### src/rtl/rv_issue_pkg.sv
`default_nettype none
// ============================================================================
// Module   : rv_issue_pkg
// Brief    : Shared encodings for the RV32I/RV64I ALU issue controller:
//            opcode/funct constants, ALU operation and FSM state enums, and
//            the funct3 -> ALU operation mapping.
// Revision : 1.0  initial release
// ============================================================================
package rv_issue_pkg;

  // Major opcodes handled by the issue controller
  localparam logic [6:0] c_opc_op     = 7'b0110011;
  localparam logic [6:0] c_opc_op_imm = 7'b0010011;

  // funct3 encodings shared by OP and OP-IMM
  localparam logic [2:0] c_f3_add_sub = 3'b000;
  localparam logic [2:0] c_f3_sll     = 3'b001;
  localparam logic [2:0] c_f3_slt     = 3'b010;
  localparam logic [2:0] c_f3_sltu    = 3'b011;
  localparam logic [2:0] c_f3_xor     = 3'b100;
  localparam logic [2:0] c_f3_srl_sra = 3'b101;
  localparam logic [2:0] c_f3_or      = 3'b110;
  localparam logic [2:0] c_f3_and     = 3'b111;

  // funct7 encodings: base form and the "alternate" form (SUB/SRA)
  localparam logic [6:0] c_f7_base = 7'b0000000;
  localparam logic [6:0] c_f7_alt  = 7'b0100000;

  // RV64 shift-immediate upper field (funct6)
  localparam logic [5:0] c_f6_base = 6'b000000;
  localparam logic [5:0] c_f6_alt  = 6'b010000;

  typedef enum logic [3:0] {
    ALU_ADD  = 4'd0,
    ALU_SUB  = 4'd1,
    ALU_AND  = 4'd2,
    ALU_OR   = 4'd3,
    ALU_XOR  = 4'd4,
    ALU_SLL  = 4'd5,
    ALU_SLT  = 4'd6,
    ALU_SLTU = 4'd7,
    ALU_SRA  = 4'd8,
    ALU_SRL  = 4'd9
  } alu_op_e;

  typedef enum logic [2:0] {
    ST_IDLE   = 3'd0,
    ST_DECODE = 3'd1,
    ST_READ   = 3'd2,
    ST_EXEC   = 3'd3,
    ST_WB     = 3'd4
  } state_e;

  // Map funct3 (plus the alternate-form bit) to an ALU operation. The
  // alternate bit only matters for ADD/SUB and SRL/SRA; legality of the
  // combination is checked by the caller.
  function automatic alu_op_e f3_to_alu_op(input logic [2:0] f3, input logic alt);
    alu_op_e op;
    case (f3)
      c_f3_add_sub: op = alt ? ALU_SUB : ALU_ADD;
      c_f3_sll:     op = ALU_SLL;
      c_f3_slt:     op = ALU_SLT;
      c_f3_sltu:    op = ALU_SLTU;
      c_f3_xor:     op = ALU_XOR;
      c_f3_srl_sra: op = alt ? ALU_SRA : ALU_SRL;
      c_f3_or:      op = ALU_OR;
      default:      op = ALU_AND;
    endcase
    return op;
  endfunction

endpackage : rv_issue_pkg
`default_nettype wire

### src/rtl/rv_alu_field_decode.sv
`default_nettype none
// ============================================================================
// Module   : rv_alu_field_decode
// Brief    : Combinational decode of an OP / OP-IMM instruction word into
//            ALU operation, immediate-select, immediate value and an
//            illegal-encoding flag.
// Revision : 1.0  initial release
// ============================================================================
module rv_alu_field_decode
  import rv_issue_pkg::*;
#(
  parameter int XLEN = 32
) (
  input  logic [31:0]     instr,
  output logic [3:0]      alu_op,
  output logic            is_imm,
  output logic [XLEN-1:0] imm,
  output logic            illegal
);

  logic [6:0]      w_opcode;
  logic [2:0]      w_f3;
  logic [6:0]      w_f7;
  logic [5:0]      w_f6;
  logic            w_sh_base;
  logic            w_sh_alt;
  logic [XLEN-1:0] w_shamt;
  logic [XLEN-1:0] w_imm_sext;
  logic            w_unused;

  assign w_opcode   = instr[6:0];
  assign w_f3       = instr[14:12];
  assign w_f7       = instr[31:25];
  assign w_f6       = instr[31:26];
  assign w_imm_sext = {{(XLEN-12){instr[31]}}, instr[31:20]};
  // Register specifiers are consumed by the controller, not here
  assign w_unused   = ^{instr[19:15], instr[11:7]};

  // Shift-immediate qualifiers: RV64 frees instr[25] for a 6-bit shamt
  always_comb begin
    if (XLEN == 64) begin
      w_sh_base = (w_f6 == c_f6_base);
      w_sh_alt  = (w_f6 == c_f6_alt);
      w_shamt   = XLEN'(instr[25:20]);
    end else begin
      w_sh_base = (w_f7 == c_f7_base);
      w_sh_alt  = (w_f7 == c_f7_alt);
      w_shamt   = XLEN'(instr[24:20]);
    end
  end

  // Classify the encoding and pick operation / second operand source
  always_comb begin
    alu_op  = ALU_ADD;
    is_imm  = 1'b0;
    imm     = w_imm_sext;
    illegal = 1'b0;
    case (w_opcode)
      c_opc_op: begin
        if (w_f7 == c_f7_base) begin
          alu_op = f3_to_alu_op(w_f3, 1'b0);
        end else if (w_f7 == c_f7_alt &&
                     (w_f3 == c_f3_add_sub || w_f3 == c_f3_srl_sra)) begin
          alu_op = f3_to_alu_op(w_f3, 1'b1);
        end else begin
          illegal = 1'b1;
        end
      end
      c_opc_op_imm: begin
        is_imm = 1'b1;
        if (w_f3 == c_f3_sll) begin
          imm     = w_shamt;
          alu_op  = ALU_SLL;
          illegal = !w_sh_base;
        end else if (w_f3 == c_f3_srl_sra) begin
          imm     = w_shamt;
          alu_op  = w_sh_alt ? ALU_SRA : ALU_SRL;
          illegal = !(w_sh_base || w_sh_alt);
        end else begin
          // funct3 000 is always ADDI: there is no immediate subtract
          alu_op = f3_to_alu_op(w_f3, 1'b0);
        end
      end
      default: illegal = 1'b1;
    endcase
  end

endmodule : rv_alu_field_decode
`default_nettype wire

### src/rtl/rv_alu_issue_ctrl.sv
`default_nettype none
// ============================================================================
// Module   : rv_alu_issue_ctrl
// Brief    : Decode-and-issue controller for RV32I/RV64I integer ALU ops.
//            Accepts one instruction per handshake, reads the register file,
//            issues to a variable-latency ALU and writes the result back.
//            Flags illegal encodings, suppresses writes to x0 and keeps
//            cycle / retired-instruction counters.
// Revision : 1.0  initial release
// ============================================================================
module rv_alu_issue_ctrl
  import rv_issue_pkg::*;
#(
  parameter int XLEN      = 32,
  parameter int RF_ADDR_W = 5,
  parameter int CNT_W     = 32
) (
  input  logic                 clk,
  input  logic                 rst,
  input  logic                 instr_valid,
  output logic                 instr_ready,
  input  logic [31:0]          instr,
  output logic [RF_ADDR_W-1:0] rf_rs1_addr,
  output logic [RF_ADDR_W-1:0] rf_rs2_addr,
  input  logic [XLEN-1:0]      rf_rs1_data,
  input  logic [XLEN-1:0]      rf_rs2_data,
  output logic                 alu_req,
  output logic [3:0]           alu_op,
  output logic [XLEN-1:0]      alu_a,
  output logic [XLEN-1:0]      alu_b,
  input  logic                 alu_done,
  input  logic [XLEN-1:0]      alu_result,
  output logic                 rf_we,
  output logic [RF_ADDR_W-1:0] rf_wr_addr,
  output logic [XLEN-1:0]      rf_wr_data,
  output logic                 illegal,
  output logic [CNT_W-1:0]     cycle_count,
  output logic [CNT_W-1:0]     instret_count
);

  state_e          r_state;
  logic [31:0]     r_instr;
  logic            r_is_imm;
  logic [XLEN-1:0] r_imm;

  logic [3:0]      w_alu_op;
  logic            w_is_imm;
  logic [XLEN-1:0] w_imm;
  logic            w_illegal;
  logic            w_rd_nonzero;

  // Decode always looks at the captured word; only used in DECODE
  rv_alu_field_decode #(
    .XLEN (XLEN)
  ) u_decode (
    .instr   (r_instr),
    .alu_op  (w_alu_op),
    .is_imm  (w_is_imm),
    .imm     (w_imm),
    .illegal (w_illegal)
  );

  // x0 suppression uses the architectural rd field, independent of RF_ADDR_W
  assign w_rd_nonzero = (r_instr[11:7] != 5'd0);

  // Issue FSM with registered outputs and performance counters
  always_ff @(posedge clk) begin
    if (rst) begin
      r_state       <= ST_IDLE;
      r_instr       <= '0;
      r_is_imm      <= 1'b0;
      r_imm         <= '0;
      instr_ready   <= 1'b0;
      rf_rs1_addr   <= '0;
      rf_rs2_addr   <= '0;
      alu_req       <= 1'b0;
      alu_op        <= '0;
      alu_a         <= '0;
      alu_b         <= '0;
      rf_we         <= 1'b0;
      rf_wr_addr    <= '0;
      rf_wr_data    <= '0;
      illegal       <= 1'b0;
      cycle_count   <= '0;
      instret_count <= '0;
    end else begin
      cycle_count <= cycle_count + CNT_W'(1);
      // Single-cycle pulses default low
      illegal     <= 1'b0;
      rf_we       <= 1'b0;
      case (r_state)
        ST_IDLE: begin
          instr_ready <= 1'b1;
          if (instr_valid && instr_ready) begin
            r_instr     <= instr;
            instr_ready <= 1'b0;
            r_state     <= ST_DECODE;
          end
        end
        ST_DECODE: begin
          rf_rs1_addr <= RF_ADDR_W'(r_instr[19:15]);
          rf_rs2_addr <= RF_ADDR_W'(r_instr[24:20]);
          rf_wr_addr  <= RF_ADDR_W'(r_instr[11:7]);
          alu_op      <= w_alu_op;
          r_is_imm    <= w_is_imm;
          r_imm       <= w_imm;
          if (w_illegal) begin
            illegal     <= 1'b1;
            instr_ready <= 1'b1;
            r_state     <= ST_IDLE;
          end else begin
            r_state <= ST_READ;
          end
        end
        ST_READ: begin
          alu_a   <= rf_rs1_data;
          alu_b   <= r_is_imm ? r_imm : rf_rs2_data;
          alu_req <= 1'b1;
          r_state <= ST_EXEC;
        end
        ST_EXEC: begin
          if (alu_done) begin
            rf_wr_data <= alu_result;
            alu_req    <= 1'b0;
            rf_we      <= w_rd_nonzero;
            r_state    <= ST_WB;
          end
        end
        ST_WB: begin
          instret_count <= instret_count + CNT_W'(1);
          instr_ready   <= 1'b1;
          r_state       <= ST_IDLE;
        end
        default: begin
          instr_ready <= 1'b0;
          alu_req     <= 1'b0;
          r_state     <= ST_IDLE;
        end
      endcase
    end
  end

endmodule : rv_alu_issue_ctrl
`default_nettype wire

### config.mk
export PLATFORM = asap7
export DESIGN_NAME = rv_alu_issue_ctrl
export DESIGN_NICKNAME = d
export VERILOG_FILES = /design/src/rtl/rv_issue_pkg.sv /design/src/rtl/rv_alu_field_decode.sv /design/src/rtl/rv_alu_issue_ctrl.sv
export SDC_FILE = /design/constraint.sdc
export NUM_CORES = 1
export LEC_CHECK = 0
export ABC_AREA = 1
export BUFFER_PORTS_ARGS = -buffer_cell BUFx2_ASAP7_75t_R
export CELL_PAD_IN_SITES_DETAIL_PLACEMENT = 1
export CELL_PAD_IN_SITES_GLOBAL_PLACEMENT = 1
export CORE_MARGIN = 0.75
export CORE_UTILIZATION = 35
export CORNER = WC
export DETAILED_ROUTE_END_ITERATION = 8
export HOLD_SLACK_MARGIN = 2.0
export PLACE_DENSITY_LB_ADDON = 0.3
export SYNTH_ARGS = -nofsm -noshare
export SYNTH_HDL_FRONTEND = slang
export SYNTH_SLANG_ARGS = --single-unit
### constraint.sdc
# times in ps, capacitances in fF
create_clock -name clk -period 600 [get_ports clk]
set_input_delay 120 -clock clk [delete_from_list [all_inputs] [get_ports clk]]
set_output_delay 120 -clock clk [all_outputs]
set_load 5 [all_outputs]
Yosys cells after proc, flatten, opt, wreduce, memory -nomap -nowiden
Cells that the tools add are included.
{ "op_classes": {"n_eq_ne": 16, "bitwise_logic": 5, "mux": 29, "n_reduce_logical": 19, "addsub": 2} }
{ "op_table": {"columns": ["op", "count"], "rows": [
  ["32-bit 2-to-1 mux", 4],
  ["32-bit by 1-bit adder with 32-bit output (second input constant)", 2],
  ["4-bit case mux with 7 select lines", 2],
  ["4-bit 2-to-1 mux", 4],
  ["3-bit case mux with 5 select lines", 1],
  ["7-bit by 6-bit equality test with 1-bit output (second input constant)", 2],
  ["3-bit by 2-bit equality test with 1-bit output (second input constant)", 4],
  ["3-bit equality test (second input constant)", 4],
  ["3-bit case mux with 4 select lines", 1],
  ["1-bit 2-to-1 mux", 10],
  ["2-bit AND reduction", 5],
  ["4-bit case mux with 2 select lines", 1],
  ["7-bit by 5-bit equality test with 1-bit output (second input constant)", 1],
  ["7-bit zero test", 1],
  ["3-bit by 1-bit equality test with 1-bit output (second input constant)", 2],
  ["3-bit zero test", 2],
  ["3-bit 2-to-1 mux", 2],
  ["3-bit OR reduction", 2],
  ["1-bit NOT", 5],
  ["5-bit nonzero test", 1],
  ["2-bit inequality test (second input constant)", 2],
  ["1-bit case mux with 4 select lines", 1],
  ["2-bit OR reduction", 2],
  ["1-bit case mux with 3 select lines", 1],
  ["6 further kinds", 9]
]} }
{ "totals": {"output_inout_bits": 183, "inputBits": 132, "ff_bits": 251} }

Longest topological paths before layout
Gate-level depths: netlist of the first run.
{ "depth": {"ltp_word": 8, "mapped_depth": 11, "mapped_depth_nobuf": 11} }

Hierarchy
From an unflattened synthesis of the first run, not the netlist that was laid out.
{ "hier_totals": {"hier_cells": 1538, "area_unflattened_um2": 185.851} }
{ "by_module_without_submodules": {"columns": ["mod", "cells_per_inst", "n_inst", "seq_area_each_um2", "area_per_inst_um2"], "rows": [
  ["rv_alu_issue_ctrl", 1445, 1, 73.192, 177.001],
  ["rv_alu_field_decode", 93, 1, 0.000, 8.850]
]} }

Worst setup path before layout of the first run
OpenSTA, ideal clock, no wires.
{ "synth_path": {"path_kind": "register to register", "from": "register cycle_count[0]", "to": "register cycle_count[18]", "period_less_slack_ps": 448.0, "n_path_buf": 0, "stages_incl_launch_ff": 11, "setup_slack_ps": 152.0, "t_arrival_ps": 419.1, "cell_sequence": "DFFHQNx1 INVx4 NAND2x2 NOR2x2 NAND2x2 NOR2x2 NAND2x2 NOR2x2 NAND2x2 OA21x2 OA21x2"} }
{ "synth_between": {"elab_chain_cells": 1} }
{ "synth_rtl": {"columns": ["element", "line_no", "source"], "rows": [
  ["start: declaration", "rv_alu_issue_ctrl.sv:37", "output logic [CNT_W-1:0] cycle_count,"],
  ["start signal: assignment", "rv_alu_issue_ctrl.sv:87", "cycle_count <= cycle_count + CNT_W'(1);"],
  ["32-bit by 1-bit adder with 32-bit output", "rv_alu_issue_ctrl.sv:87", null]
]} }
No other way between the ends.
A chain may end at the register's enable or synchronous reset.

Worst setup path after layout of the first run
{ "layout_path": {"from": "register r_state[2]", "to": "register instret_count[24]"} }
{ "layout_between": {"elab_chain_cells": 1} }
{ "layout_rtl": {"columns": ["element", "line_no", "source"], "rows": [
  ["start: declaration", "rv_alu_issue_ctrl.sv:41", "state_e r_state;"],
  ["start signal: assignment", "rv_alu_issue_ctrl.sv:69", "r_state <= ST_IDLE;"],
  ["start signal: assignment", "rv_alu_issue_ctrl.sv:97", "r_state <= ST_DECODE;"],
  ["start signal: assignment", "rv_alu_issue_ctrl.sv:110", "r_state <= ST_IDLE;"],
  ["3-bit equality test", "rv_alu_issue_ctrl.sv:91", "case (r_state)"],
  ["end signal: assignment", "rv_alu_issue_ctrl.sv:130", "instret_count <= instret_count + CNT_W'(1);"],
  ["end: declaration", "rv_alu_issue_ctrl.sv:38", "output logic [CNT_W-1:0] instret_count"]
]} }
No other way between the ends.

==> impl_metrics.toml, run 1 <==
[outcome]
status = "complete, no violations"

[die]
die_height_um = 22.3
io-pin-count = 315
die_x_um = 22.3
initial_core_util = 0.356
die_area_um2 = 499
core_um2 = 427
row_count = 76

[route]
m2Wirelength_um = 1610
dr.pass1.iters = 4
vias = 11600
drt-vias-per-instance = 6.68
drc = 0
routed_wirelength_um = 3870
drt_iter0_drc = 208
m4WireLength_um = 339
postRouteAntennaNets = 0
wire_per_inst_um = 2.22
route.m3.wl_um = 1750

[clock_tree]
cts_tree = "done"
htreeDepth = 1
worst_skew_pair.late_latency_ps = 147
cts_max_path_buffers = 3
cts_sinks = 226
root_buffer = "BUFx4"
cts_buffers = 29
clkSlewWorstSetupHoldPaths_ps = 23

[critical_path]
cp_max_fo = 8
start_kind = "register"
cp-end-kind = "register"
regToRegSetupSlack_ps = 122
r2r_start = "r_state[2]$_SDFFE_PP0P_"
worst_ep_arrival_time_ps = 604
r2r_end = "instret_count[24]$_SDFFE_PP0P_"
rr_worst_depth = 8
worstSetupPathType = "register to register"
required_ps = 726

[yosys]
yosys-top-cells-area = "DFFHQNx1 43%, OA21x2 15%, INVx1 7.3%"
yosysTopAreaCellShare = 0.434
synth_area_leader_cell = "DFFHQNx1"
avgSynthCellArea_um2 = 0.121
postSynthCellCount = 1255
synth_cell_types = 29
ys_warn_count = 1
ys_seq_elements = 226
ys_seq_area_frac = 0.434
synthesis.nets = 1387
syn_area_um2 = 152

[grt]
grt_util_all_layers = 0.0911
grt_pass1_vias = 11100
overflow = 0
grt_pass1_wl_um = 5960
grt_max_degree = 67

[sta]
hold_violations = 0
grt_setup_unrepaired = "no"
setup-tns-final_ps = 0
period_share = 0.797
tightest_slew_ps = 284
slew_headroom = 0.112
fmax_ghz = 2.09
slew_violations = 0
finalClockSkew_ps = 11.0
setup_viol = 0
period_needed_ps = 478

[min_path]
hp-start = "instr[2]"
whs_path_depth = 3
holdPathEnd = "r_instr[2]$_SDFFE_PP0P_"
hold_path.class = "input pin to register"

[final_layout]
nets = 1703
final_common_cell = "BUFx2"
final_area_um2 = 184
final_cell_mix = "399 x BUFx2, 249 x INVx1, 225 x DFFHQNx1"
fill_cells = 2820
diodes = 0
ff_latch_area_um2 = 65.9
drive_gt1_frac = 0.469
syn2layout_area_growth_pct = 21.5
multi_input_area_um2 = 66.6

[flow_run]
cap_violations = 0

[pwr]
power_density_nw_per_um2 = 7070
power_uw = 1300
peakVddDrop_mv = 2.81
leakagePower_uw = 2.52

[placed_design]
place_area_um2 = 173
routabilityCongestion = 0.554
dp_hpwl_um = 2780
port_buffers = 314
[routing by layer]
metal,vias to the layer above,track usage,part of all wire
M3,598,0.176,0.45
M7,-,0,0
M1,4638,-,-
M5,0,0.0243,0.045
M4,207,0.0288,0.088
M2,6197,0.217,0.42
M6,0,0,0
[worst max-delay path, cell delays in order, from the launching register on]
cell	delay (ps)
DFFHQNx1	99
INVx1	33
AND3x1	80
BUFx3	61
NAND3x1	32
NOR2x1	48
AND3x1	60
NOR2x1	23
NOR2x1	17
[metrics by stage]
step | setup WS [ps] | util | cells | hold WS, ps
final | 122 | 0.432 | 1742 | 31.0
after global routing | 102 | 0.432 | 1742 | 13.4
after CTS | 120 | 0.430 | 1725 | 2.18
after detailed placement | 122 | 0.405 | 1628 | 79.3
after global placement | 129 | 0.405 | 1628 | 77.5
after floorplan | 152 | - | 1255 | 75.6
[worst max-delay path by stage]
stage                                                end                       from  slack [ps]  cells after the start
after detailed placement  instret_count[24]$_SDFFE_PP0P_    r_state[2]$_SDFFE_PP0P_         122                      8
after floorplan               cycle_count[18]$_SDFF_PP0_  cycle_count[0]$_SDFF_PP0_         152                     10
after CTS                 instret_count[24]$_SDFFE_PP0P_    r_state[2]$_SDFFE_PP0P_         120                      8
final                     instret_count[24]$_SDFFE_PP0P_    r_state[2]$_SDFFE_PP0P_         122                      8
after global placement    instret_count[24]$_SDFFE_PP0P_    r_state[2]$_SDFFE_PP0P_         129                      8
after global routing      instret_count[24]$_SDFFE_PP0P_    r_state[2]$_SDFFE_PP0P_         102                      8
[state kept, by name, summed over array words and instances, names as in the netlist, 5 cells and up]
signal / count
rf_wr_addr: 5
cycle_count: 32
r_imm: 8
alu_b: 32
instret_count: 32
alu_a: 32
rf_rs1_addr: 5
rf_wr_data: 32
r_instr: 32
[final cells by class]
| type | count | share of cell area |
|---|---|---|
| multi-input cells | 662 | 0.361 |
| clock inverters | 1 | 0.000395 |
| flip-flops and latches | 226 | 0.357 |
| well taps | 152 | 0.0240 |
| clock buffers | 49 | 0.0376 |
| repair buffers | 394 | 0.157 |
| inverters | 258 | 0.0624 |
[power by group]
group	total [uW]	internal [uW]	switching, uW
registers	522	492	29.1
clock network	291	166	125
logic	491	201	289
[synthesized netlist by cell type]
cell type / instances
AO32x1: 8
AND2x4: 2
DFFHQNx1: 226
NOR3x1: 7
AO22x1: 10
INVx1: 252
AOI21x1: 22
NOR2x2: 4
NAND3x1: 13
AO21x1: 62
AND2x2: 27
AND5x1: 1
XOR2x2: 2
NAND2x1: 59
AOI211x1: 2
NOR2x1: 67
OAI21x1: 14
OR3x1: 6
BUFx2: 109
OA211x2: 33
OA21x2: 216
AND4x1: 5
INVx3: 1
OR2x2: 3
INVx4: 1
INVx2: 4
OR4x1: 29
NAND2x2: 4
AND3x1: 66
[what timing repair did]
item / CTS / global route
setup buffers: 0 / 0
hold buffers: 47 / 17
endpoints found under the hold margin: 47 / 17
gates resized for setup: 0 / 0
[logic make-up (layout without fill, tap and decap cells)]
logic type | after synthesis | count (layout) | synth area share
AO/OA/AOI/OAI | 367 | 367 | 0.251
AND/OR/NAND/NOR | 293 | 293 | 0.186
buffers and inverters | 367 | 702 | 0.127
flip-flops | 226 | 226 | 0.434
XOR/XNOR | 2 | 2 | 0.00211
(Power assumes the default switching activity.)
==> run 2, diff against run 1 <==
==> constraint.sdc (replaced) <==
# times in ps, capacitances in fF
create_clock -name clk -period 407 [get_ports clk]
set_input_delay 81.4 -clock clk [delete_from_list [all_inputs] [get_ports clk]]
set_output_delay 81.4 -clock clk [all_outputs]
set_load 5 [all_outputs]
==> run 2 against run 1 <==
Effect of this change:
- the flow now finishes with violations (negative setup slack)
- count of clock-buffer cells in the layout is 2 higher
- die area stayed put
- combinational power rose by 59%
- utilization grew 6.0 points
- clock skew increased by 0.42 ps
- flip-flop and latch count unchanged
- register-to-register slack got worse by 130 ps
- critical path depth increased by 1
- first-iteration DRC count is 7.7% lower
- critical path type unchanged
- critical endpoint is now cycle_count[28]$_SDFF_PP0_
- largest power group is now combinational logic
==> impl_metrics.toml, run 2 (synthesis gave the netlist of run 1 again) <==
[route]
drt_iter0_drc = 192
vias = 12800
dr.pass1.iters = 4
drt-vias-per-instance = 6.37
routed_wirelength_um = 4280
wire_per_inst_um = 2.12
postRouteAntennaNets = 0
drc = 0

[sta]
setup_slack_ps = -7.38
tightest_slew_ps = 161
period_share = 1.02
hold_violations = 0
finalClockSkew_ps = 11.4
grt_setup_unrepaired = "yes"
fmax_ghz = 2.41
setup_viol = 8
slew_violations = 0
slew_headroom = 0.496
period_needed_ps = 414

[placed_design]
placed_cells = 1687
post-place-ws_ps = -10.1
port_buffers = 314
place_area_um2 = 178
dp_hpwl_um = 2880
routabilityCongestion = 0.550

[critical_path]
cp_max_fo = 5
path_cells = "BUFx3 > OR4x1 > INVx1 > NAND2x2 > NOR2x2 > NAND2x2 > BUFx6f > OR3x1 > AOI21x1"
r2r_end = "cycle_count[28]$_SDFF_PP0_"
worstSetupPathType = "register to register"
crit_slowest_cell = "DFFHQNx1"
cp_num_buf_inv = 3
path_delay_family = "simple AND/OR/NAND/NOR gates"
required_ps = 531
cp-end-kind = "register"
crit_top_cell = "NAND2x2"
r2r_start = "cycle_count[9]$_SDFF_PP0_"
rr_worst_depth = 9
cp_slowest_stage_delay_ps = 85
start_kind = "register"
worst_ep_arrival_time_ps = 538
regToRegSetupSlack_ps = -7

[clock_tree]
cts_tree = "done"
clkSlewWorstSetupHoldPaths_ps = 24
worst_skew_pair.late_latency_ps = 149
cts_max_path_buffers = 3
root_buffer = "BUFx4"
htreeDepth = 1
cts_buffers = 30
cts_sinks = 226

[die]
die_x_um = 22.3
core_um2 = 427
io-pin-count = 315
die_area_um2 = 499
row_count = 76
initial_core_util = 0.356
die_height_um = 22.3

[grt]
grt_util_all_layers = 0.0991
grt_max_degree = 44
grt_pass1_vias = 12700
grt_pass1_wl_um = 6490
overflow = 0

[final_layout]
syn2layout_area_growth_pct = 38.4
diodes = 0
nets = 1973
fill_cells = 3005
drive_gt1_frac = 0.574
final_area_um2 = 210
final_common_cell = "BUFx2"
ff_latch_area_um2 = 65.9
multi_input_area_um2 = 67.0
stdcell_count = 2016
final_cell_mix = "544 x BUFx2, 225 x DFFHQNx1, 216 x OA21x2"
final_util = 0.493

[pwr]
power_uw = 2020
peakVddDrop_mv = 4.09
power_density_nw_per_um2 = 9590
leakagePower_uw = 3.19

[min_path]
hp-start = "rst"
hold_path.class = "input pin to register"
holdPathEnd = "cycle_count[20]$_SDFF_PP0_"
whs_path_depth = 3

[outcome]
violations = "negative setup slack"
status = "finished with violations"

[flow_run]
cap_violations = 0
==> run 2: worst max path at each step <==
stage                                               from                          to  slack, ps  cells past startpoint
after floorplan                cycle_count[0]$_SDFF_PP0_  cycle_count[18]$_SDFF_PP0_        -41                     10
after global placement         cycle_count[1]$_SDFF_PP0_  cycle_count[11]$_SDFF_PP0_        0.8                     10
after detailed placement       cycle_count[1]$_SDFF_PP0_  cycle_count[11]$_SDFF_PP0_        -10                     10
after CTS                 instret_count[19]$_SDFFE_PP0P_           instret_count[19]        -11                      3
after global routing           cycle_count[1]$_SDFF_PP0_  cycle_count[23]$_SDFF_PP0_        -21                      9
final                          cycle_count[9]$_SDFF_PP0_  cycle_count[28]$_SDFF_PP0_         -7                      9
==> run 2: area by class of cell <==
cell class	instances	area share
Inverter	258	0.0579
Clock buffer	51	0.0361
Timing Repair Buffer	663	0.251
Tap cell	152	0.0211
Multi-Input combinational cell	662	0.319
Clock inverter	4	0.00173
Sequential cell	226	0.314
==> run 2: report_power, final <==
part | switching [uW] | total (uW) | internal [uW] | leakage (uW)
clock network | 196 | 468 | 273 | 0.144
logic | 445 | 781 | 334 | 2.47
registers | 39.9 | 766 | 726 | 0.584
==> run 2: timing repair <==
| action | 4_1_cts | 5_1_grt |
|---|---|---|
| gates resized for setup | 107 | 83 |
| endpoints found under the hold margin | 95 | 8 |
| setup buffers | 54 | 54 |
| pin swaps | 11 | 10 |
| setup endpoints to repair | 60 | 120 |
| hold buffers | 159 | 8 |
==> run 2: routing by layer <==
layer  track usage  routed length [um]  vias to the layer above
M4          0.0251                 342                      201
M6               0                   0                        0
M2           0.227                1730                     6820
M7               0                   0                        -
M5          0.0291                 173                        0
M3           0.201                2040                      629
M1               -                   -                     5182
==> run 2: metrics by stage <==
stage	setup TNS, ps	hold slack [ps]
after floorplan	-289	75.6
after global placement	0	82.4
after detailed placement	-21.9	81.3
after CTS	-22.9	4.42
after global routing	-562	2.05
final	-27.0	14.5
==> run 2: worst min-delay path, delay by kind of cell <==
family,cells,cell delay [ps]
buffers and inverters,2,59
AND/OR/NAND/NOR,1,38
==> run 3, diff against run 2 <==
--- a/config.mk
+++ b/config.mk
@@ -7,8 +7,6 @@
 export LEC_CHECK = 0
 export ABC_AREA = 1
 export BUFFER_PORTS_ARGS = -buffer_cell BUFx2_ASAP7_75t_R
-export CELL_PAD_IN_SITES_DETAIL_PLACEMENT = 1
-export CELL_PAD_IN_SITES_GLOBAL_PLACEMENT = 1
 export CORE_MARGIN = 0.75
 export CORE_UTILIZATION = 35
 export CORNER = WC
==> constraint.sdc (replaced) <==
# times in ps, capacitances in fF
create_clock -name clk -period 407 [get_ports clk]
set_input_delay 122.1 -clock clk [delete_from_list [all_inputs] [get_ports clk]]
set_output_delay 122.1 -clock clk [all_outputs]
set_load 5 [all_outputs]
==> run 3 against run 2 <==
Effect of this change:
- critical endpoint is now cycle_count[11]
- power grew 5.1%
- setup slack lost 25 ps
- count of clock-buffer cells in the layout shrank 2
- via count grew 3.1%
- clock skew grew 3.2 ps
- sequential share of layout area shrank 1.6 points
- the flow still finishes with violations (negative setup slack)
- wire length shrank 4.3%
- die area is the same
==> impl_metrics.toml, run 3 (synthesis gave the netlist of run 1 again) <==
[outcome]
status = "finished with violations"
violations = "negative setup slack"

[min_path]
hold_path.class = "input pin to register"
holdPathEnd = "r_instr[2]$_SDFFE_PP0P_"
hp-start = "instr[2]"
whs_path_depth = 3

[sta]
slew_headroom = 0.567
setup-tns-final_ps = -1518
slew_violations = 0
tightest_slew_ps = 139
period_share = 1.08
setup_slack_ps = -32.2
setup_viol = 183
period_needed_ps = 439
fmax_ghz = 2.28
hold_violations = 0
finalClockSkew_ps = 14.6
grt_setup_unrepaired = "yes"

[final_layout]
ff_latch_area_um2 = 65.9
diodes = 0
final_common_cell = "BUFx2"
fill_cells = 2050
final_cell_mix = "524 x BUFx2, 225 x DFFHQNx1, 216 x OA21x2"
drive_gt1_frac = 0.608
multi_input_area_um2 = 68.5
nets = 2075
syn2layout_area_growth_pct = 46.0

[placed_design]
post-place-ws_ps = -4.38
port_buffers = 314
routabilityCongestion = 0.548
dp_hpwl_um = 2760

[die]
die_x_um = 22.3
die_height_um = 22.3
initial_core_util = 0.356
row_count = 76
core_um2 = 427
die_area_um2 = 499
io-pin-count = 315

[critical_path]
path_cells = "BUFx3 > INVx2 > BUFx6f"
rr_worst_depth = 12
regToRegSetupSlack_ps = -27
r2r_start = "cycle_count[0]$_SDFF_PP0_"
start_kind = "register"
worstSetupPathType = "register to output port"
cp_max_fo = 2
worstSetupStartpoint = "cycle_count[11]$_SDFF_PP0_"
cp_slowest_stage_delay_ps = 86
worst_ep_arrival_time_ps = 317
crit_slowest_cell = "DFFHQNx1"
required_ps = 285
r2r_end = "cycle_count[28]$_SDFF_PP0_"
cp-end-kind = "output port"

[route]
drc = 0
route.m3.wl_um = 1880
drt-vias-per-instance = 6.26
m4WireLength_um = 422
routed_wirelength_um = 4090
postRouteAntennaNets = 0
wire_per_inst_um = 1.94
dr.pass1.iters = 3
vias = 13200
m2Wirelength_um = 1600
drt_iter0_drc = 150

[clock_tree]
worst_skew_pair.late_latency_ps = 152
cts_max_path_buffers = 3
cts_sinks = 226
cts_buffers = 29
clkSlewWorstSetupHoldPaths_ps = 23
htreeDepth = 1
cts_tree = "done"
root_buffer = "BUFx4"

[pwr]
peakVddDrop_mv = 5.76
power_density_nw_per_um2 = 9550
leakagePower_uw = 3.72

[grt]
grt_pass1_vias = 12300
grt_pass1_wl_um = 6220
overflow = 0
grt_util_all_layers = 0.0942
grt_max_degree = 46

[flow_run]
cap_violations = 0
-- run 3: changes by cell type in the layout (fill, tap and decap cells not counted), moves of 4 or more --
cell	delta
NOR2x1	-6
INVx2	+4
INVx1	-7
BUFx2	-20
NAND2x1	-9
BUFx3	+98
NAND2x2	+9
NOR2x2	+6
BUFx6f	+29
BUFx4f	-4
-- run 3: worst max path at each step --
stage | end | slack [ps]
2_1_floorplan | cycle_count[18]$_SDFF_PP0_ | -41
3_3_place_gp | cycle_count[14]$_SDFF_PP0_ | 2
3_5_place_dp | cycle_count[14]$_SDFF_PP0_ | -4
4_1_cts | cycle_count[11] | -40
5_1_grt | instret_count[19] | -53
6_report | cycle_count[11] | -32
-- run 3: where the power goes --
group / internal, uW / switching (uW) / leakage, uW
logic: 447 / 471 / 3.01
registers: 726 / 39.1 / 0.584
clock network: 246 / 187 / 0.127
-- run 3: layout make-up --
| type | instances | share of cell area |
|---|---|---|
| Clock buffer | 49 | 0.0316 |
| Tap cell | 152 | 0.0200 |
| Multi-Input combinational cell | 662 | 0.309 |
| Clock inverter | 1 | 0.000329 |
| Sequential cell | 226 | 0.297 |
| Inverter | 258 | 0.0555 |
| Timing Repair Buffer | 766 | 0.287 |
-- run 3: routing by layer --
| metal | global-route usage | part of all wire |
|---|---|---|
| M4 | 0.0300 | 0.10 |
| M3 | 0.182 | 0.46 |
| M6 | 0 | 0 |
| M5 | 0.0303 | 0.047 |
| M7 | 0 | 0 |
| M2 | 0.219 | 0.39 |
-- run 3: critical path, delay by kind of cell (launching register included) --
kind	cells	cell delay, ps
buffers and inverters	3	81
DFF	1	86
-- run 3: through the flow --
stage	util	hold WS (ps)	cells	power, uW	area, um^2
detailed placement	0.419	79.0	1692	1540	179
global placement	0.419	79.9	1692	1540	179
global route	0.520	13.0	2114	2190	222
floorplan	-	75.6	1255	1360	152
CTS	0.499	2.03	2016	2090	213
finish	0.520	28.7	2114	2120	222
-- run 3: timing repair --
item,CTS,global route
setup buffers,217,94
pin swaps,17,18
hold endpoints to repair,58,6
hold buffers,58,6
gates resized for setup,353,45
setup endpoints to repair,193,233
